[src/rtl/alu_unit.sv]
// Execute-stage ALU between reg_file read ports and its write port.
// Single-cycle logic/arith ops; MUL is an iterative shift-add taking WIDTH cycles.
module alu_unit #(
    parameter int WIDTH  = 8,
    parameter int ADDR_W = 4
) (
    input  logic              clk,
    input  logic              rst_n,
    input  logic              start,
    input  logic [2:0]        op,
    input  logic [WIDTH-1:0]  a,
    input  logic [WIDTH-1:0]  b,
    input  logic [ADDR_W-1:0] wa_in,
    output logic              busy,
    output logic              done,
    output logic              write_enable,
    output logic [ADDR_W-1:0] wa_out,
    output logic [WIDTH-1:0]  alu_result,
    output logic [WIDTH-1:0]  mul_hi,
    output logic              zero,
    output logic              carry
);
    localparam logic [2:0] OP_ADD = 3'b000, OP_SUB = 3'b001, OP_AND = 3'b010, OP_OR  = 3'b011,
                           OP_XOR = 3'b100, OP_SHL = 3'b101, OP_SHR = 3'b110, OP_MUL = 3'b111;
    localparam int CNT_W = $clog2(WIDTH + 1);

    typedef enum logic {S_IDLE, S_MUL} state_t;

    state_t                 r_state, w_next;
    logic [2*WIDTH-1:0]     r_mcand, r_acc, w_acc_nxt;
    logic [WIDTH-1:0]       r_mplier;
    logic [CNT_W-1:0]       r_cnt;
    logic                   r_done, r_zero, r_carry;
    logic [WIDTH-1:0]       r_result, r_mul_hi;
    logic [ADDR_W-1:0]      r_wa;
    logic                   w_accept, w_mul_last;
    logic [WIDTH-1:0]       w_res;
    logic                   w_cy;
    logic [WIDTH:0]         w_add, w_sub, w_shl, w_shr;

    // State register
    always_ff @(posedge clk or negedge rst_n) begin
        if (!rst_n) r_state <= S_IDLE;
        else        r_state <= w_next;
    end

    // Next-state logic
    always_comb begin
        w_next = r_state;
        case (r_state)
            S_IDLE: if (start && op == OP_MUL)          w_next = S_MUL;
            S_MUL:  if (r_cnt == CNT_W'(WIDTH - 1))      w_next = S_IDLE;
            default:                                     w_next = S_IDLE;
        endcase
    end

    // FSM outputs
    always_comb begin
        w_accept   = (r_state == S_IDLE) && start;
        w_mul_last = (r_state == S_MUL) && (r_cnt == CNT_W'(WIDTH - 1));
        busy       = (r_state == S_MUL);
    end

    // Carry/borrow live in the extra top bit; shift-out lands in the spare end bit
    assign w_add = {1'b0, a} + {1'b0, b};
    assign w_sub = {1'b0, a} - {1'b0, b};
    assign w_shl = {1'b0, a} << b[2:0];
    assign w_shr = {a, 1'b0} >> b[2:0];

    always_comb begin
        w_res = '0;
        w_cy  = 1'b0;
        case (op)
            OP_ADD: begin w_res = w_add[WIDTH-1:0]; w_cy = w_add[WIDTH]; end
            OP_SUB: begin w_res = w_sub[WIDTH-1:0]; w_cy = w_sub[WIDTH]; end
            OP_AND: w_res = a & b;
            OP_OR:  w_res = a | b;
            OP_XOR: w_res = a ^ b;
            OP_SHL: begin w_res = w_shl[WIDTH-1:0]; w_cy = w_shl[WIDTH]; end
            OP_SHR: begin w_res = w_shr[WIDTH:1];   w_cy = w_shr[0];     end
            default: ;
        endcase
    end

    assign w_acc_nxt = r_acc + (r_mplier[0] ? r_mcand : '0);

    always_ff @(posedge clk or negedge rst_n) begin
        if (!rst_n) begin
            r_mcand  <= '0;
            r_acc    <= '0;
            r_mplier <= '0;
            r_cnt    <= '0;
            r_done   <= 1'b0;
            r_zero   <= 1'b0;
            r_carry  <= 1'b0;
            r_result <= '0;
            r_mul_hi <= '0;
            r_wa     <= '0;
        end else begin
            r_done <= 1'b0;
            if (w_accept) begin
                r_wa <= wa_in;
                if (op == OP_MUL) begin
                    r_mcand  <= {{WIDTH{1'b0}}, a};
                    r_mplier <= b;
                    r_acc    <= '0;
                    r_cnt    <= '0;
                end else begin
                    r_result <= w_res;
                    r_carry  <= w_cy;
                    r_zero   <= (w_res == '0);
                    r_mul_hi <= '0;
                    r_done   <= 1'b1;
                end
            end
            if (r_state == S_MUL) begin
                r_acc    <= w_acc_nxt;
                r_mcand  <= r_mcand << 1;
                r_mplier <= r_mplier >> 1;
                r_cnt    <= r_cnt + 1'b1;
                if (w_mul_last) begin
                    r_result <= w_acc_nxt[WIDTH-1:0];
                    r_mul_hi <= w_acc_nxt[2*WIDTH-1:WIDTH];
                    r_carry  <= |w_acc_nxt[2*WIDTH-1:WIDTH];
                    r_zero   <= (w_acc_nxt[WIDTH-1:0] == '0);
                    r_done   <= 1'b1;
                end
            end
        end
    end

    assign done         = r_done;
    assign write_enable = r_done;
    assign wa_out       = r_wa;
    assign alu_result   = r_result;
    assign mul_hi       = r_mul_hi;
    assign zero         = r_zero;
    assign carry        = r_carry;
endmodule

[config.mk]
export PLATFORM = ihp-sg13g2
export DESIGN_NAME = alu_unit
export DESIGN_NICKNAME = d
export VERILOG_FILES = /design/src/rtl/alu_unit.sv
export SDC_FILE = /design/constraint.sdc
export NUM_CORES = 1
export LEC_CHECK = 0
export BUFFER_PORTS_ARGS = -buffer_cell sg13g2_buf_2
export CORE_ASPECT_RATIO = 1.4
export CORE_MARGIN = 25
export CORE_UTILIZATION = 30
export DETAILED_ROUTE_END_ITERATION = 16
export PLACE_DENSITY = 0.46
export SETUP_SLACK_MARGIN = 0.3
export SYNTH_ARGS = -nofsm -noshare
export SYNTH_HDL_FRONTEND = slang
export SYNTH_SLANG_ARGS = --single-unit
[constraint.sdc]
create_clock -name clk -period 2.31 [get_ports clk]
set_input_delay 0.1155 -clock clk [delete_from_list [all_inputs] [get_ports clk]]
set_output_delay 0.1155 -clock clk [all_outputs]
set_load 0.05 [all_outputs]
[ihp-sg13g2_excerpts/config.mk]
# From ihp-sg13g2/config.mk (excerpt)
# The design's config.mk overrides what is set with ?=.
export DONT_USE_CELLS += \
sg13g2_lgcp_1 \
sg13g2_sighold \
sg13g2_slgcp_1 \
sg13g2_dfrbp_2
export CORE_MARGIN ?= 17.5
export PLACE_DENSITY ?= 0.65
export MIN_ROUTING_LAYER    ?= Metal2
export MAX_ROUTING_LAYER    ?= Metal5
[ihp-sg13g2_excerpts/tech.lef]
# From ihp-sg13g2/lef/sg13g2_tech.lef (excerpt)
LAYER Metal2
  TYPE ROUTING ;
  DIRECTION VERTICAL ;
  PITCH 0.48 ;
  WIDTH 0.20 ;
END Metal2
LAYER Metal3
  TYPE ROUTING ;
  DIRECTION HORIZONTAL ;
  PITCH 0.42 ;
  WIDTH 0.20 ;
END Metal3
LAYER Metal4
  TYPE ROUTING ;
  DIRECTION VERTICAL ;
  PITCH 0.48 ;
  WIDTH 0.20 ;
END Metal4
LAYER Metal5
  TYPE ROUTING ;
  DIRECTION HORIZONTAL ;
  PITCH 0.42 ;
  WIDTH 0.20 ;
END Metal5
# From ihp-sg13g2/lef/sg13g2_stdcell.lef (excerpt)
SITE CoreSite
  CLASS CORE ;
  SIZE 0.48 BY 3.78 ;
END CoreSite
[ihp-sg13g2_excerpts/setRC.tcl]
# From ihp-sg13g2/setRC.tcl (excerpt)
# Resistance in kohm and capacitance in pF, per um of wire. Final timing uses extracted values instead.
set_layer_rc -layer Metal2 -resistance 2.53519E-03 -capacitance 1.69121E-04
set_layer_rc -layer Metal3 -resistance 1.54329E-03 -capacitance 1.82832E-04
set_layer_rc -layer Metal4 -resistance 6.31424E-04 -capacitance 1.66454E-04
set_layer_rc -layer Metal5 -resistance 6.84051E-04 -capacitance 8.57431E-05
set_wire_rc -signal -resistance 2.07259E-03 -capacitance 1.73072E-04
set_wire_rc -clock -resistance 2.48603E-03 -capacitance 1.44812E-04
[ihp-sg13g2_excerpts/cells.lib]
/* Parts of the Liberty data used for synthesis and timing (excerpt, values as in the source). It
   holds, for a selection of cell families, the type with the most total area after synthesis. Some
   cells of the worst setup path after layout are included. Delay tables are given for some arcs of
   that path, cut to the rows and columns near its slews and loads. Where several tables fit an
   arc's edges, the slowest sets its delay; tables that set no delay on this path are left out. The
   other tables are samples, cut to their first index points. Everything else is left out. */
/* ihp-sg13g2/lib/sg13g2_stdcell_typ_1p20V_25C.lib */
library (sg13g2_stdcell_typ_1p20V_25C) {
  delay_model : table_lookup;
  capacitive_load_unit (1,pf);
  leakage_power_unit : "1pW";
  time_unit : "1ns";
  voltage_unit : "1V";
  input_threshold_pct_fall : 50;
  input_threshold_pct_rise : 50;
  nom_temperature : 25;
  nom_voltage : 1.2;
  output_threshold_pct_fall : 50;
  output_threshold_pct_rise : 50;
  slew_lower_threshold_pct_fall : 20;
  slew_lower_threshold_pct_rise : 20;
  slew_upper_threshold_pct_fall : 80;
  slew_upper_threshold_pct_rise : 80;
  operating_conditions (sg13g2_stdcell_typ_1p20V_25C) {
    process : 1;
    temperature : 25;
    voltage : 1.2;
  }
  lu_table_template (TIMING_DELAY_7x7ds1) {
    variable_1 : input_net_transition;
    variable_2 : total_output_net_capacitance;
  }
  power_lut_template (passive_POWER_7x1ds1) {
    variable_1 : input_transition_time;
  }
  cell (sg13g2_a221oi_1) {
    area : 14.5152;
    cell_leakage_power : 157.856;
    pin (Y) {
      direction : "output";
      function : "!((A1*A2)+(B1*B2)+C1)";
      timing () {
        related_pin : "B2";
        timing_sense : negative_unate;
        timing_type : combinational;
        when : "(A1 * !A2 * B1 * !C1)";
        cell_rise (TIMING_DELAY_7x7ds1) {
          index_1 ("0.0186, 0.0966, 0.174");
          index_2 ("0.001, 0.0234");
          values ( \
            "0.107336, 0.3069", \
            "0.136267, 0.33759", \
            "0.157489, 0.364341" \
          );
        }
      }
    }
    pin (A1) {
      direction : "input";
      capacitance : 0.00296655;
    }
    pin (A2) {
      direction : "input";
      capacitance : 0.00300247;
    }
    pin (B1) {
      direction : "input";
      capacitance : 0.00292453;
    }
    pin (B2) {
      direction : "input";
      capacitance : 0.00302059;
    }
    pin (C1) {
      direction : "input";
      capacitance : 0.0028559;
    }
  }
  cell (sg13g2_buf_1) {
    area : 7.2576;
    pin (X) {
      direction : "output";
      function : "A";
      timing () {
        related_pin : "A";
        timing_sense : positive_unate;
        timing_type : combinational;
        cell_rise (TIMING_DELAY_7x7ds1) {
          index_1 ("0.0966, 0.174, 0.3294");
          index_2 ("0.001, 0.0234");
          values ( \
            "0.0829743, 0.149228", \
            "0.103788, 0.170779", \
            "0.132908, 0.202704" \
          );
        }
      }
    }
    pin (A) {
      direction : "input";
      capacitance : 0.00226339;
    }
  }
  cell (sg13g2_dfrbpq_1) {
    area : 48.9888;
    cell_leakage_power : 510.516;
    pin (Q) {
      direction : "output";
      function : "IQ";
      timing () {
        related_pin : "CLK";
        timing_sense : non_unate;
        timing_type : rising_edge;
        cell_rise (TIMING_DELAY_7x7ds1) {
          index_1 ("0.0186, 0.0966, 0.174");
          index_2 ("0.001, 0.0234");
          values ( \
            "0.156312, 0.221556", \
            "0.193883, 0.259702", \
            "0.219552, 0.28525" \
          );
        }
      }
    }
    pin (CLK) {
      direction : "input";
      capacitance : 0.00276968;
      internal_power () {
        rise_power (passive_POWER_7x1ds1) {
          index_1 ("0.0186, 0.0966");
          values ( \
            "0.0110468, 0.0106605" \
          );
        }
      }
    }
    pin (D) {
      direction : "input";
      capacitance : 0.00141962;
    }
    pin (RESET_B) {
      direction : "input";
      capacitance : 0.00508666;
    }
    ff (IQ,IQN) {
      clear : "RESET_B'";
      clocked_on : "CLK";
      next_state : "D";
    }
  }
  cell (sg13g2_nor4_1) {
    area : 10.8864;
    pin (Y) {
      direction : "output";
      function : "!(A+B+C+D)";
      timing () {
        related_pin : "A";
        timing_sense : negative_unate;
        timing_type : combinational;
        cell_rise (TIMING_DELAY_7x7ds1) {
          index_1 ("0.0186, 0.0966, 0.174");
          index_2 ("0.001, 0.0234, 0.039");
          values ( \
            "0.11587, 0.382602, 0.56597", \
            "0.141161, 0.408673, 0.592505", \
            "0.158012, 0.427982, 0.612178" \
          );
        }
      }
    }
    pin (A) {
      direction : "input";
      capacitance : 0.00298675;
    }
    pin (B) {
      direction : "input";
      capacitance : 0.003003;
    }
    pin (C) {
      direction : "input";
      capacitance : 0.00297233;
    }
    pin (D) {
      direction : "input";
      capacitance : 0.00283259;
    }
  }
  cell (sg13g2_o21ai_1) {
    area : 9.072;
    cell_leakage_power : 126.64;
    pin (Y) {
      direction : "output";
      function : "!((A1+A2)*B1)";
      timing () {
        related_pin : "A1";
        timing_sense : negative_unate;
        timing_type : combinational;
        cell_fall (TIMING_DELAY_7x7ds1) {
          index_1 ("0.0186, 0.0966");
          index_2 ("0.001, 0.0234");
          values ( \
            "0.0463427, 0.141384", \
            "0.0732122, 0.176555" \
          );
        }
      }
    }
    pin (A1) {
      direction : "input";
      capacitance : 0.00337155;
    }
    pin (A2) {
      direction : "input";
      capacitance : 0.0033406;
    }
    pin (B1) {
      direction : "input";
      capacitance : 0.00320963;
    }
  }
  cell (sg13g2_or4_1) {
    area : 14.5152;
    pin (X) {
      direction : "output";
      function : "(A+B+C+D)";
      timing () {
        related_pin : "A";
        timing_sense : positive_unate;
        timing_type : combinational;
        cell_fall (TIMING_DELAY_7x7ds1) {
          index_1 ("0.0966, 0.174");
          index_2 ("0.001, 0.0234, 0.039");
          values ( \
            "0.21251, 0.299456, 0.341238", \
            "0.231399, 0.318971, 0.360401" \
          );
        }
      }
    }
    pin (A) {
      direction : "input";
      capacitance : 0.00258785;
    }
    pin (B) {
      direction : "input";
      capacitance : 0.00249715;
    }
    pin (C) {
      direction : "input";
      capacitance : 0.00246439;
    }
    pin (D) {
      direction : "input";
      capacitance : 0.00238229;
    }
  }
  cell (sg13g2_xnor2_1) {
    area : 14.5152;
    pin (Y) {
      direction : "output";
      function : "!(A^B)";
      timing () {
        related_pin : "B";
        timing_sense : positive_unate;
        timing_type : combinational;
        when : "A";
        cell_fall (TIMING_DELAY_7x7ds1) {
          index_1 ("0.0966, 0.174");
          index_2 ("0.001, 0.0234");
          values ( \
            "0.103958, 0.197621", \
            "0.124748, 0.219568" \
          );
        }
      }
    }
    pin (A) {
      direction : "input";
      capacitance : 0.00562179;
    }
    pin (B) {
      direction : "input";
      capacitance : 0.00508831;
    }
  }
}
# --- After elaboration in Yosys (flattened, before gate mapping) ---
# Cells that the tools add are included.
totals:
  elab_cells: 77
  output_inout_bits: 25
  input_bits: 26
  register_bits: 68
classes:
  bitwise_logic: 4
  add_sub_neg: 4
  n_shift: 2
  reduce_logical: 10
  n_eq_ne: 8
  mux: 38
op_table:
  columns: ["cell", "count"]
  rows:
  - ["$mux W16", 7]
  - ["$mux W8", 11]
  - ["$pmux W8 S7", 1]
  - ["$add A16 B16 Y16", 1]
  - ["$logic_not A8 Y1", 2]
  - ["$mux W1", 14]
  - ["$eq A3 B3 Y1 const B", 4]
  - ["$mux W4", 3]
  - ["$add A8 B8 Y9", 1]
  - ["$shl A8 B3 Y9", 1]
  - ["$shr A9 B3 Y9", 1]
  - ["$sub A8 B8 Y9", 1]
  - ["$and A8 B8 Y8", 1]
  - ["$or A8 B8 Y8", 1]
  - ["$reduce_or A8 Y1", 1]
  - ["$xor A8 B8 Y8", 1]
  - ["$eq A3 B2 Y1 const B", 2]
  - ["$add A4 B1 Y4 const B", 1]
  - ["$eq A4 B3 Y1 const B", 1]
  - ["$pmux W1 S4", 1]
  - ["$reduce_bool A2 Y1", 2]
  - ["$eq A3 B1 Y1 const B", 1]
  - ["$logic_and A1 B1 Y1", 3]
  - ["$logic_not A3 Y1", 1]
  - ["other kinds (3)", 3]

# --- Depth between registers and ports, before layout ---
logic_depth:
  ltp_word: 7
  ltp_mapped: 14
  ltp_nobuf: 11

# --- Worst setup path before layout ---
# OpenSTA, ideal clock, no wires.
synth_timing:
  path_kind: "reg-to-reg"
  from: "register r_state, in the netlist busy"
  to: "register r_carry, in the netlist carry"
  path_stages_with_launch: 15
  path_slack_ps: 444
  t_required_ps: 2182
  period_less_slack_ps: 1866
  arrival_ps: 1738
  setup_time_ps: 128
  n_path_buf: 3
  cell_sequence: "dfrbpq_1 -> buf_8 -> nor2b_1 -> buf_1 -> nand2_1 -> and2_1 -> buf_2 -> a221oi_1 -> inv_1 -> or4_1 -> or2_1 -> a21o_1 -> or4_1 -> nor3_1 -> a21oi_1"
synth_between:
  elab_chain_len: 5
  elab_cells_between_ends: 6
synth_lines:
  columns: ["element", "line", "source"]
  rows:
  - ["from (decl)", "29", "state_t r_state, w_next;"]
  - ["from (signal assigned)", "44", "else r_state <= w_next;"]
  - ["$not A1 Y1", null, null]
  - ["$logic_and A1 B1 Y1", "59", "w_accept = (r_state == S_IDLE) && start;"]
  - ["$mux W1", "101", "if (w_accept) begin"]
  - ["$mux W1", "121", "if (w_mul_last) begin"]
  - ["$mux W1 *", "116", "if (r_state == S_MUL) begin"]
  - ["to (signal assigned)", "110", "r_carry <= w_cy;"]
  - ["to (signal assigned)", "124", "r_carry <= |w_acc_nxt[2*WIDTH-1:WIDTH];"]
  - ["to (decl)", "33", "logic r_done, r_zero, r_carry;"]
# Every way passes the cells marked *; elsewhere a longest branch is shown, timed or not.
# A chain may end at the register's enable or synchronous reset.

# --- Final worst setup path ---
layout_timing:
  from: "register r_acc[1]"
  to: "register r_carry, in the netlist carry"
layout_between:
  elab_chain_len: 4
layout_lines:
  columns: ["element", "line", "source"]
  rows:
  - ["from (decl)", "30", "logic [2*WIDTH-1:0] r_mcand, r_acc, w_acc_nxt;"]
  - ["from (signal assigned)", "117", "r_acc <= w_acc_nxt;"]
  - ["$add A16 B16 Y16", "85", "assign w_acc_nxt = r_acc + (r_mplier[0] ? r_mcand : '0);"]
  - ["$reduce_or A8 Y1", "124", null]
  - ["$mux W1", "121", null]
  - ["$mux W1", "116", null]
# No other way between the ends.

# --- The excerpt's cells in the synthesized netlist ---
synth_cells_by_type:
  columns: ["lib_cell", "count", "area_um2"]
  rows:
  - ["dfrbpq_1", 68, 3331.2]
  - ["o21ai_1", 69, 626.0]
  - ["a221oi_1", 43, 624.2]
  - ["xnor2_1", 31, 450.0]
  - ["buf_1", 41, 297.6]
  - ["nor4_1", 5, 54.4]
  - ["or4_1", 3, 43.5]
  - ["other types (31)", 490, 4632.0]
  - ["all cells", 750, 10058.8]

# --- Cell delays on the worst setup path of the routed design ---
# Extracted parasitics: loads include the wires, and delays are computed at the effective capacitance, not at the whole load.
layout_launch:
  path_kind: "reg-to-reg"
  launch_clk_at_ns: 0.2924
layout_arcs:
  columns: ["lib_cell", "arc", "edges", "input_wire_delay_ns", "input_transition_ns", "fanout", "output_load_pF", "arc_delay_ns"]
  rows:
  - ["dfrbpq_1", "CLK->Q", "rise->rise", 0.0000, 0.0281, 4, 0.0229, 0.2247]
  - ["nand3_1", "B->Y", "rise->fall", 0.0003, 0.0996, 2, 0.0066, 0.1160]
  - ["a221oi_1", "B2->Y", "fall->rise", 0.0000, 0.0828, 2, 0.0087, 0.1999]
  - ["buf_1", "A->X", "rise->rise", 0.0001, 0.1728, 1, 0.0072, 0.1220]
  - ["nor2_2", "A->Y", "rise->fall", 0.0001, 0.0431, 3, 0.0195, 0.0580]
  - ["nor2_2", "B->Y", "fall->rise", 0.0004, 0.0442, 4, 0.0182, 0.0935]
  - ["o21ai_1", "A1->Y", "rise->fall", 0.0001, 0.0933, 3, 0.0142, 0.1327]
  - ["nor4_1", "A->Y", "fall->rise", 0.0001, 0.1030, 1, 0.0060, 0.2024]
  - ["a221oi_1", "C1->Y", "rise->fall", 0.0001, 0.1598, 1, 0.0096, 0.0959]
  - ["xnor2_1", "B->Y", "fall->fall", 0.0002, 0.1093, 3, 0.0159, 0.1698]
  - ["or4_1", "A->X", "fall->fall", 0.0002, 0.1192, 1, 0.0040, 0.2297]
  - ["nor3_1", "C->Y", "fall->rise", 0.0000, 0.0451, 1, 0.0038, 0.0892]
  - ["a21oi_1", "A2->Y", "rise->fall", 0.0000, 0.0923, 1, 0.0034, 0.0821]
layout_capture:
  arrival_ns: 2.1097
  t_required_ns: 2.4765
  path_slack_ns: 0.3668

==> flow_metrics.env <==
export IMPL_rsz0062_at_grt="yes"
export IMPL_grt_max_degree=17
export IMPL_path_cells="nand3_1 > a221oi_1 > buf_1 > nor2_2 > nor2_2 > o21ai_1 > nor4_1 > a221oi_1 > xnor2_1 > or4_1 > nor3_1 > a21oi_1"
export IMPL_grt_pass1_vias=5609
export IMPL_syn_nets=776
export IMPL_yosysWarnings=1
export IMPL_io_pins=51
export IMPL_setup_slack_ps=367
export IMPL_fmax_ghz=0.515
export IMPL_firstDrtPassIters=4
export IMPL_p_per_area_mw_per_mm2=645
export IMPL_hold_path_class="input port to register"
export IMPL_place_ws_ps=248
export IMPL_start_kind="register"
export IMPL_grt_pass1_wl_um=39700
export IMPL_reg2reg_to="carry$_DFF_PN0_"
export IMPL_yosysTopAreaCellShare_pct=33.1
export IMPL_hold_depth=3
export IMPL_ys_seq_area_share_pct=33.1
export IMPL_fin_tns_setup_ps=0
export IMPL_max_slew_margin_rel_pct=83.9
export IMPL_status="finished, violations left"
export IMPL_die_y_um=267
export IMPL_holdPathEnd="r_mplier[7]$_DFFE_PN0P_"
export IMPL_insertion_delay_ps=300
export IMPL_htreeDepth=4
export IMPL_vias=5946
export IMPL_postRouteAntennaNets=0
export IMPL_finalCriticalPeriod_ps=1940
export IMPL_yosys_area_top_type="dfrbpq_1"
export IMPL_violations="fanout limit"
export IMPL_clock_sinks=68
export IMPL_ys_flop_type="dfrbpq_1"
export IMPL_p_leak_nw=1370
export IMPL_ys_ff_latch=68
export IMPL_drc_errors=0
export IMPL_fin_worst_skew_ps=5.51
export IMPL_layout_cells_non_filler=872
export IMPL_placedCellCount=819
export IMPL_top_layer="Metal5"
export IMPL_timing_final_crit_share_pct=84.1
export IMPL_place_gp_congestion=0.505
export IMPL_wl_metal4_um=1550
export IMPL_n_antenna_cell=0
export IMPL_slew_viol_final=0
export IMPL_antenna_found_initial=0
export IMPL_max_cap_violations=0
export IMPL_critical_path_class="register to register"
export IMPL_reg2reg_from="r_acc[1]$_DFFE_PN0P_"
export IMPL_drive_gt1_share_pct=12.5
export IMPL_initial_core_util_pct=30.8
export IMPL_syn_inst=750
export IMPL_vias_per_cell=6.82
export IMPL_tightest_slew_ps=404
export IMPL_clockRootBuffer="buf_8"
export IMPL_nNetsFinal=888
export IMPL_core_area_mm2=0.0326
export IMPL_setup_viol=0
export IMPL_cts_tree="built"
export IMPL_crit_required_ps=2480
export IMPL_overflow=0
export IMPL_drt_wl_total_um=26400
export IMPL_crit_fanout=4
export IMPL_r2r_slack_ps=370
export IMPL_cts_made_buffers=17
export IMPL_arrival_ps=2110
export IMPL_cp_top_family="simple AND/OR/NAND/NOR gates"
export IMPL_end_kind="register"
export IMPL_vdd_drop_max_mv=39.0
export IMPL_place_area_mm2=0.0104
export IMPL_track_usage_pct=6.38
export IMPL_nWellTaps=0
export IMPL_worstHoldStart="b[7]"
export IMPL_synth_area_leaders="dfrbpq_1, o21ai_1, a221oi_1"
export IMPL_design_area_mm2=0.0115
export IMPL_cts_buffer_depth=2
export IMPL_drtIter0Drc=437
export IMPL_syn_area_per_cell_um2=13.4
export IMPL_slowest_stage="or4_1"
export IMPL_final_hold_violation_count=0
export IMPL_hpwlAfterDp_um=21400
export IMPL_dieArea_mm2=0.0546
export IMPL_path_buf_inv=1
export IMPL_slowest_delay_ps=230
export IMPL_port_buffers=50
export IMPL_die_w_um=205
export IMPL_reg2reg_depth=12
export IMPL_std_cell_rows=56
export IMPL_ys_types=38
export IMPL_synth_area_mm2=0.0101
export IMPL_drt_metal2_wl_um=15400
export IMPL_wl_per_cell_um=30.3
export IMPL_drv_fanout=1
export IMPL_clkSlewWorstSetupHoldPaths_ps=30
export IMPL_area_growth_pct=14.8
export IMPL_metal3_length_um=9500
through the flow:
step,power (mW),utilization [%],hold WS [ps]
detailed placement,5.70,31.8,281
global route,7.92,35.4,40.7
floorplan,4.95,-,213
global placement,5.67,31.8,279
finish,7.45,35.4,51.8
CTS,7.25,34.7,34.0
cells by family after synthesis:
| kind of cell | Yosys count | synth area share, % |
|---|---|---|
| compound gates | 224 | 23.8 |
| simple gates | 251 | 21.5 |
| buf+inv | 147 | 11.9 |
| xor+xnor | 47 | 6.78 |
| mux | 13 | 2.94 |
| flops | 68 | 33.1 |
worst max path at each step:
| stage | start | depth (start not counted) | slack (ps) | to |
|---|---|---|---|---|
| detailed placement | b[0] | 12 | 250 | zero$_DFF_PN0_ |
| floorplan | busy$_DFF_PN0_ | 14 | 440 | carry$_DFF_PN0_ |
| CTS | r_acc[5]$_DFFE_PN0P_ | 11 | 310 | r_acc[15]$_DFFE_PN0P_ |
| finish | r_acc[1]$_DFFE_PN0P_ | 12 | 370 | carry$_DFF_PN0_ |
| global route | r_acc[8]$_DFFE_PN0P_ | 14 | 270 | carry$_DFF_PN0_ |
| global placement | b[1] | 13 | 240 | carry$_DFF_PN0_ |
synthesized netlist by cell type, types with 13 or more instances:
| cell | instances |
|---|---|
| a21oi_1 | 51 |
| a221oi_1 | 43 |
| dfrbpq_1 | 68 |
| buf_1 | 41 |
| nand3_1 | 26 |
| o21ai_1 | 69 |
| nor2_1 | 62 |
| nor3_1 | 16 |
| a22oi_1 | 53 |
| xor2_1 | 16 |
| inv_1 | 81 |
| xnor2_1 | 31 |
| or2_1 | 13 |
| nor2b_1 | 16 |
| nand2_1 | 60 |
layer usage:
layer	track usage, %	vias up
Metal5	0	-
Metal3	8.17	239
Metal4	0.506	8
Metal1	-	2913
Metal2	17.9	2786
report_power, final:
part	switching (mW)	internal, mW
Sequential	0.337	2.36
Combinational	2.01	1.25
Clock	0.438	1.05
state kept, by name (all words and copies together), names as in the netlist:
name        count
zero            1
carry           1
r_mplier        8
busy            1
done            1
mul_hi          8
alu_result      8
wa_out          4
r_acc          16
r_cnt           4
r_mcand        16
tightest hold or removal path, delay by kind of cell:
kind / cells / cell delay, ps
buf+inv: 2 / 120
compound gates: 1 / 70
cell type report:
cell class,instances,area (µm²)
fill,2188,21100
multi-input combinational,535,5580
sequential,68,3350
inverter,85,475
clock inverter,12,65.3
timing repair buffer,155,1320
clock buffer,17,749
layout by cell type (no fill, tap or decap), drive strengths merged, types with 11 or more instances in the layout:
cell and instances:
buf 168, inv 97, o21ai 69, dfrbpq 68, nor2 64, nand2 62, a22oi 53, a21oi 51
a221oi 43, xnor2 31, nand3 26, nor2b 17, nor3 17, xor2 16, or2 14, and2 11
nand2b 11
timing repair:
action                                  4_1_cts  5_1_grt
hold buffers                                  4        0
setup buffers                                 3       17
gates resized for setup                       2       24
hold endpoints to repair                      4        0
endpoints found under the setup margin        3        9
gates cloned                                  0        0
pin swaps                                     5       19
Note: power is estimated with default switching activity, not from simulation.
